**config.mk**
```make
export PLATFORM = asap7
export DESIGN_NAME = univ_shift_reg_flat
export DESIGN_NICKNAME = d
export VERILOG_FILES = /design/src/rtl/univ_shift_reg_pkg.sv /design/src/rtl/univ_shift_reg_if.sv /design/src/rtl/univ_shift_reg_burst_ctrl.sv /design/src/rtl/univ_shift_reg.sv /design/src/flat_wrapper.sv
export SDC_FILE = /design/constraint.sdc
export NUM_CORES = 1
export LEC_CHECK = 0
export BUFFER_PORTS_ARGS = -buffer_cell BUFx2_ASAP7_75t_R
export CAP_MARGIN = 20
export CORE_MARGIN = 1
export CORE_UTILIZATION = 40
export CORNER = WC
export DETAILED_ROUTE_END_ITERATION = 10
export PLACE_DENSITY_LB_ADDON = 0.1
export SLEW_MARGIN = 15
export SYNTH_ARGS = -nofsm -noshare
export SYNTH_HDL_FRONTEND = slang
export SYNTH_SLANG_ARGS = --single-unit
```
**constraint.sdc**
```tcl
# times in ps, capacitances in fF
create_clock -name clk -period 460 [get_ports clk]
set_input_delay 138 -clock clk [delete_from_list [all_inputs] [get_ports clk]]
set_output_delay 138 -clock clk [all_outputs]
set_load 2 [all_outputs]
```
**src/rtl/univ_shift_reg_pkg.sv**
```systemverilog
// usr_pkg: shared definitions for the universal shift register.
//   mode_e  : operation encodings driven on the mode port
//   state_e : burst controller FSM states
//   is_burst_mode() : true for the shift/rotate ops that a burst may repeat
package usr_pkg;

  typedef enum logic [2:0] {
    MODE_HOLD     = 3'b000,
    MODE_LOAD     = 3'b001,
    MODE_SHL      = 3'b010,
    MODE_SHR      = 3'b011,
    MODE_ROTL     = 3'b100,
    MODE_ROTR     = 3'b101,
    MODE_CLEAR    = 3'b110,
    MODE_HOLD_ALT = 3'b111
  } mode_e;

  typedef enum logic [1:0] {
    ST_IDLE = 2'd0,
    ST_RUN  = 2'd1,
    ST_DONE = 2'd2
  } state_e;

  function automatic logic is_burst_mode(input mode_e m);
    return (m == MODE_SHL) || (m == MODE_SHR) || (m == MODE_ROTL) || (m == MODE_ROTR);
  endfunction

endpackage

```
**src/rtl/univ_shift_reg_if.sv**
```systemverilog
// univ_shift_reg_if: control/data bundle of the universal shift register.
//   master : drives en, mode, d, sin_r, sin_l, start, cnt; observes outputs
//   slave  : the register itself; drives q, sout_msb, sout_lsb, busy, done, parity
interface univ_shift_reg_if #(
  parameter int unsigned WIDTH = 8,
  parameter int unsigned CNT_W = 4
);
  logic             en;
  logic [2:0]       mode;
  logic [WIDTH-1:0] d;
  logic             sin_r;
  logic             sin_l;
  logic             start;
  logic [CNT_W-1:0] cnt;
  logic [WIDTH-1:0] q;
  logic             sout_msb;
  logic             sout_lsb;
  logic             busy;
  logic             done;
  logic             parity;

  modport master (
    output en, mode, d, sin_r, sin_l, start, cnt,
    input  q, sout_msb, sout_lsb, busy, done, parity
  );

  modport slave (
    input  en, mode, d, sin_r, sin_l, start, cnt,
    output q, sout_msb, sout_lsb, busy, done, parity
  );
endinterface

```
**src/rtl/univ_shift_reg_burst_ctrl.sv**
```systemverilog
// usr_burst_ctrl: burst FSM (IDLE -> RUN -> DONE -> IDLE) plus down-counter.
//   Inputs : clk, rst_n (async, active low), en, start, mode, cnt
//   Outputs: busy (RUN), done (DONE pulse), step (apply op this edge),
//            op (operation to apply when step is high)
module usr_burst_ctrl
  import usr_pkg::*;
#(
  parameter int unsigned CNT_W = 4
) (
  input  logic             clk,
  input  logic             rst_n,
  input  logic             en,
  input  logic             start,
  input  mode_e            mode,
  input  logic [CNT_W-1:0] cnt,
  output logic             busy,
  output logic             done,
  output logic             step,
  output mode_e            op
);

  state_e           state_q, state_d;
  mode_e            op_q, op_d;
  logic [CNT_W-1:0] ctr_q, ctr_d;

  always_ff @(posedge clk or negedge rst_n) begin
    if (!rst_n) begin
      state_q <= ST_IDLE;
      op_q    <= MODE_HOLD;
      ctr_q   <= '0;
    end else begin
      state_q <= state_d;
      op_q    <= op_d;
      ctr_q   <= ctr_d;
    end
  end

  always_comb begin
    state_d = state_q;
    op_d    = op_q;
    ctr_d   = ctr_q;
    step    = 1'b0;
    op      = op_q;
    unique case (state_q)
      ST_IDLE: begin
        // start wins over en; a start with a non-shift mode suppresses both
        if (start) begin
          if (is_burst_mode(mode)) begin
            op_d    = mode;
            ctr_d   = cnt;
            state_d = (cnt != '0) ? ST_RUN : ST_DONE;
          end
        end else if (en) begin
          step = 1'b1;
          op   = mode;
        end
      end
      ST_RUN: begin
        step  = 1'b1;
        ctr_d = ctr_q - CNT_W'(1);
        if (ctr_q == CNT_W'(1)) begin
          state_d = ST_DONE;
        end
      end
      ST_DONE: begin
        state_d = ST_IDLE;
      end
      default: begin
        state_d = ST_IDLE;
      end
    endcase
  end

  assign busy = (state_q == ST_RUN);
  assign done = (state_q == ST_DONE);

endmodule

```
**src/rtl/univ_shift_reg.sv**
```systemverilog
// univ_shift_reg: WIDTH-bit universal register (hold/load/shift/rotate/clear)
// with a burst engine that repeats a shift/rotate N times.
//   clk, rst_n : clock, asynchronous active-low reset
//   bus (slave): en, mode, d, sin_r, sin_l, start, cnt in;
//                q, sout_msb, sout_lsb, busy, done, parity out
// Optional feature macro USR_PARITY_EN: registered XOR of q on bus.parity;
// when undefined parity is tied low.
module univ_shift_reg
  import usr_pkg::*;
#(
  parameter int unsigned WIDTH = 8,
  parameter int unsigned CNT_W = 4
) (
  input logic              clk,
  input logic              rst_n,
  univ_shift_reg_if.slave  bus
);

  logic [WIDTH-1:0] q_q, q_next;
  logic             step;
  mode_e            op;
  mode_e            mode_in;

  assign mode_in = mode_e'(bus.mode);

  usr_burst_ctrl #(.CNT_W(CNT_W)) u_ctrl (
    .clk   (clk),
    .rst_n (rst_n),
    .en    (bus.en),
    .start (bus.start),
    .mode  (mode_in),
    .cnt   (bus.cnt),
    .busy  (bus.busy),
    .done  (bus.done),
    .step  (step),
    .op    (op)
  );

  always_comb begin
    q_next = q_q;
    if (step) begin
      unique case (op)
        MODE_LOAD:  q_next = bus.d;
        MODE_SHL:   q_next = {q_q[WIDTH-2:0], bus.sin_r};
        MODE_SHR:   q_next = {bus.sin_l, q_q[WIDTH-1:1]};
        MODE_ROTL:  q_next = {q_q[WIDTH-2:0], q_q[WIDTH-1]};
        MODE_ROTR:  q_next = {q_q[0], q_q[WIDTH-1:1]};
        MODE_CLEAR: q_next = '0;
        default:    q_next = q_q;
      endcase
    end
  end

  always_ff @(posedge clk or negedge rst_n) begin
    if (!rst_n) begin
      q_q <= '0;
    end else begin
      q_q <= q_next;
    end
  end

  assign bus.q        = q_q;
  assign bus.sout_msb = q_q[WIDTH-1];
  assign bus.sout_lsb = q_q[0];

`ifdef USR_PARITY_EN
  // computed from q_next so parity lines up with q in the same cycle
  logic parity_q;
  always_ff @(posedge clk or negedge rst_n) begin
    if (!rst_n) begin
      parity_q <= 1'b0;
    end else begin
      parity_q <= ^q_next;
    end
  end
  assign bus.parity = parity_q;
`else
  assign bus.parity = 1'b0;
`endif

endmodule

```
**src/flat_wrapper.sv**
```systemverilog
// flat-port wrapper written by rule: the top's interface ports become plain ports
module univ_shift_reg_flat import usr_pkg::*;
#(
  parameter int unsigned WIDTH = 8,
  parameter int unsigned CNT_W = 4
)
  (clk, rst_n, bus_en, bus_mode, bus_d, bus_sin_r, bus_sin_l, bus_start, bus_cnt, bus_q, bus_sout_msb, bus_sout_lsb, bus_busy, bus_done, bus_parity);
  univ_shift_reg_if #(.WIDTH(WIDTH), .CNT_W(CNT_W)) bus_i ();
  input logic clk;
  input logic rst_n;
  input wire logic [$bits(bus_i.en)-1:0] bus_en;
  input wire logic [$bits(bus_i.mode)-1:0] bus_mode;
  input wire logic [$bits(bus_i.d)-1:0] bus_d;
  input wire logic [$bits(bus_i.sin_r)-1:0] bus_sin_r;
  input wire logic [$bits(bus_i.sin_l)-1:0] bus_sin_l;
  input wire logic [$bits(bus_i.start)-1:0] bus_start;
  input wire logic [$bits(bus_i.cnt)-1:0] bus_cnt;
  output wire logic [$bits(bus_i.q)-1:0] bus_q;
  output wire logic [$bits(bus_i.sout_msb)-1:0] bus_sout_msb;
  output wire logic [$bits(bus_i.sout_lsb)-1:0] bus_sout_lsb;
  output wire logic [$bits(bus_i.busy)-1:0] bus_busy;
  output wire logic [$bits(bus_i.done)-1:0] bus_done;
  output wire logic [$bits(bus_i.parity)-1:0] bus_parity;
  assign bus_i.en = bus_en;
  assign bus_i.mode = bus_mode;
  assign bus_i.d = bus_d;
  assign bus_i.sin_r = bus_sin_r;
  assign bus_i.sin_l = bus_sin_l;
  assign bus_i.start = bus_start;
  assign bus_i.cnt = bus_cnt;
  assign bus_q = bus_i.q;
  assign bus_sout_msb = bus_i.sout_msb;
  assign bus_sout_lsb = bus_i.sout_lsb;
  assign bus_busy = bus_i.busy;
  assign bus_done = bus_i.done;
  assign bus_parity = bus_i.parity;
  univ_shift_reg #(.WIDTH(WIDTH), .CNT_W(CNT_W)) u_core (.clk(clk), .rst_n(rst_n), .bus(bus_i));
endmodule
```
==> summary.md <==
| Metric | Value |
|---|---|
| Post-Synthesis Cells | between 150 and 200 |
| Peak Freq | 2180 MHz |
| GRT overflow | 0 |
| Final setup skew | 7.67 ps |
| Final Hold Vio Count | 0 |
| IO Port Bufs | 32 |
| Critical path capture point type | flip-flop |
| Fill cell count | 290 |
| Worst EP arrival | ~490 ps |
| Yosys cell types | 30 |
| Max VDD drop | 2420 uV |
| Core area | 47.4 um2 |
| Crit path buffers/inverters | 2 |
| Vias | 1670 |
| Die Area | 82.2 um2 |
| Crit-path cells | BUFx3 -> NAND2x2 -> OR5x1 -> AO22x2 -> OA211x2 -> BUFx6f -> OAI22x1 |
| Layout net count | roughly 250 |
| Row count | 25 |
| Slew Limit Fails | 0 |
| Hpwl dp | 336 um |
| Leakage Power | 254 nW |
| Ys async rst share | 1.00 |
| GRT Util Overall | 0.0659 |
| Wire per inst | 1.54 um |
| CP delay by family, top | compound AO/OA/AOI/OAI gates |
| Post-route insts no fill | roughly 270 |
| CP Class | reg2reg |
| Post-route cell area | roughly 26 um2 |
| Io pins | 34 |
| Seq. cell area | 6.44 um2 |
| CP Max Fanout | 6 |
| Die Wd | 9.07 um |
| Fin crit period | 458 ps |
| Yosys Warn Count | 1 |
| Diode count | 0 |
| Vias in the first global route | 1574 |
| TritonRoute pass-1 iters | 2 |
| Critical Path End | u_core.bus.q[4] |
| Critical Path RT | 495 ps |
| Vias per inst | between 6 and 7 |
| RSZ-0062 raised after global routing | yes |
| Flop-to-flop setup slack | 2 ps |
| DRC viols | 0 |
| Status | finished, final reports clean |
| Synth Area per Inst | about 0.13 um2 |
| Max-Cap Viols | 0 |
| Multi-input logic area | 11.2 um2 |
| Worst setup path start | u_core.u_ctrl.state_q[0] |
| Total Power | 325 uW |
| Htree depth | 1 |
| Crit-path slowest cell | DFFASRHQNx1 |
| Slew headroom | 0.621 |
| Final Cycle Share | 0.996 |
| Type of origin of the critical path | flip-flop |
| Final Wtd Congestion | between 0.5 and 0.6 |
| Slowest stage delay, CP | roughly 100 ps |
| R2r startpoint | u_core.u_ctrl.state_q[0] |
| Hold Buf Count CTS | 0 |
| Terminus of the critical flop-to-flop path | u_core.bus.q[4] |
| Die height | 9.07 um |
| Number of CTS-inserted buffers | 3 |
| Final Setup Violations | 0 |
| Area delta synth->final | 30.2% |
| Sequential element share of the synthesized area | 0.323 |
| CTS Buffer Depth | 2 |
| Share of layout cells above drive strength 1 | 0.438 |
| Placed inst area | about 25 um2 |
| Final ANT Viol Nets | 0 |
| Total Routed Length | around 420 um |
| Hold WC Path Type | in2async |
| Pwr dens | 12500 nW/um2 |
| Top_reg_cell synth | DFFASRHQNx1 |
| Placed Instances | around 270 |
| Iter 0 DRT Violations | 43 |
| First-pass GRT wire length | between 600 and 700 um |
| WP depth | 7 |
| Reg clk slew, reported paths | approximately 52 ps |
| CTS tree | built |
| Final Core Density | 0.549 |
| Yosys reg bits | 17 |
| Worst-Skew Late Latency | ~68 ps |
| Initial Util | 0.422 |
| Worst r2r path cells | 7 |
| Clk root buf | BUFx2 |
| CTS Sinks | 17 |
| Slew @ Worst Pin | ~120 ps |
| Mapped Area | around 20 um2 |
| Largest net degree at the start of global routing | 18 |
==> metrics by stage <==
step	setup slack (ps)	setup TNS, ps	hold slack [ps]
6_report	2.00	0	75.7
5_1_grt	-8.86	-36.1	77.7
4_1_cts	-4.42	-4.42	75.3
3_5_place_dp	-18.3	-103	91.8
3_3_place_gp	-16.5	-91.9	90.5
2_1_floorplan	-0.883	-3.90	84.7
==> how the worst min path moves through the flow <==
stage                                  end  slack [ps]  cells after the start                    from
finish              u_core.u_ctrl.ctr_q[3]          76                      1                   rst_n
global route        u_core.u_ctrl.ctr_q[3]          78                      1                   rst_n
CTS                 u_core.u_ctrl.ctr_q[3]          75                      1                   rst_n
detailed placement  u_core.u_ctrl.ctr_q[2]          92                      1  u_core.u_ctrl.ctr_q[2]
global placement    u_core.u_ctrl.ctr_q[2]          90                      1  u_core.u_ctrl.ctr_q[2]
floorplan           u_core.u_ctrl.ctr_q[2]          85                      1  u_core.u_ctrl.ctr_q[2]
==> sequential cells by signal, summed over array words and instances, names as in the netlist <==
register               flops
u_core.bus.q               8
u_core.u_ctrl.ctr_q        4
u_core.u_ctrl.op_q         3
u_core.u_ctrl.state_q      2
==> layout make-up <==
class / instances / area share
tie: 18 / 0.0303
inverter: 24 / 0.0409
timing repair buffer: 58 / 0.177
tap: 50 / 0.0561
sequential: 17 / 0.248
multi-input combinational: 103 / 0.432
clock buffer: 4 / 0.0163
==> synth_stat cells, types with 2 or more instances <==
cell type     n  area (um2)
AND2x2        9       0.787
AND2x4        2       0.292
AND3x1        6       0.525
AO21x1       17        1.49
AO31x2        2       0.467
AO32x1        5       0.583
AOI21x1       2       0.233
BUFx12f       2       0.525
BUFx2         5       0.365
BUFx6f        2       0.292
DFFASRHQNx1  17        6.44
INVx1        24        1.05
NAND2x1       8       0.700
NOR2x1        5       0.437
OA211x2       9        1.05
OA21x2        7       0.714
OAI21x1      10        1.17
OAI22x1       7        1.02
OR2x2         2       0.175
OR4x1         4       0.408
OR5x1         2       0.233
==> where the power goes <==
group | switching, mW | total, mW | internal (mW)
combinational | 0.105 | 0.223 | 0.117
sequential | 0.0192 | 0.0785 | 0.0592
clock | 0.0113 | 0.0237 | 0.0124
total | 0.136 | 0.325 | 0.189
==> worst reg2reg max path, stage by stage (launching register included) <==
cell,delay (ps)
DFFASRHQNx1,104
BUFx3,40
NAND2x2,17
OR5x1,76
AO22x2,45
OA211x2,78
BUFx6f,45
OAI22x1,21
==> repair_timing <==
action | 4_1_cts | 5_1_grt
gates resized for setup | 1 | 7
pin swaps | 0 | 5
setup buffers | 2 | 2
gates cloned | 0 | 0
endpoints found under the setup margin | 2 | 8
==> layer usage <==
metal | GRT usage | wire length, um | part of all wire
M3 | 0.128 | 208 | 0.49
M7 | 0 | 0 | 0
M2 | 0.149 | 158 | 0.37
M5 | 0.0233 | 20 | 0.047
M4 | 0.0207 | 35 | 0.083
M6 | 0 | 0 | 0
==> cells by family (layout without fill, tap and decap cells) <==
logic type | count (synthesis) | count (layout) | synth area share
other | 2 | 18 | 0.00438
and+or+nand+nor | 42 | 42 | 0.205
AOI/OAI and AO/OA | 61 | 61 | 0.350
DFF | 17 | 17 | 0.323
buffers and inverters | 34 | 86 | 0.118
==> cells in the final DEF (no fill, tap or decap), types with 2 or more instances in the layout <==
cell type and n:
AND2x2 7, AND2x4 4, AND3x1 6, AO21x1 17, AO31x2 2, AO32x1 5, AOI21x1 2, BUFx2 47
BUFx3 11, BUFx6f 3, DFFASRHQNx1 17, INVx1 23, NAND2x1 8, NOR2x1 5, OA211x2 9, OA21x2 7
OAI21x1 10, OAI22x1 7, OR2x2 2, OR4x1 4, OR5x1 2, TIEHIx1 17
Note: power is estimated with default switching activity, not from simulation.
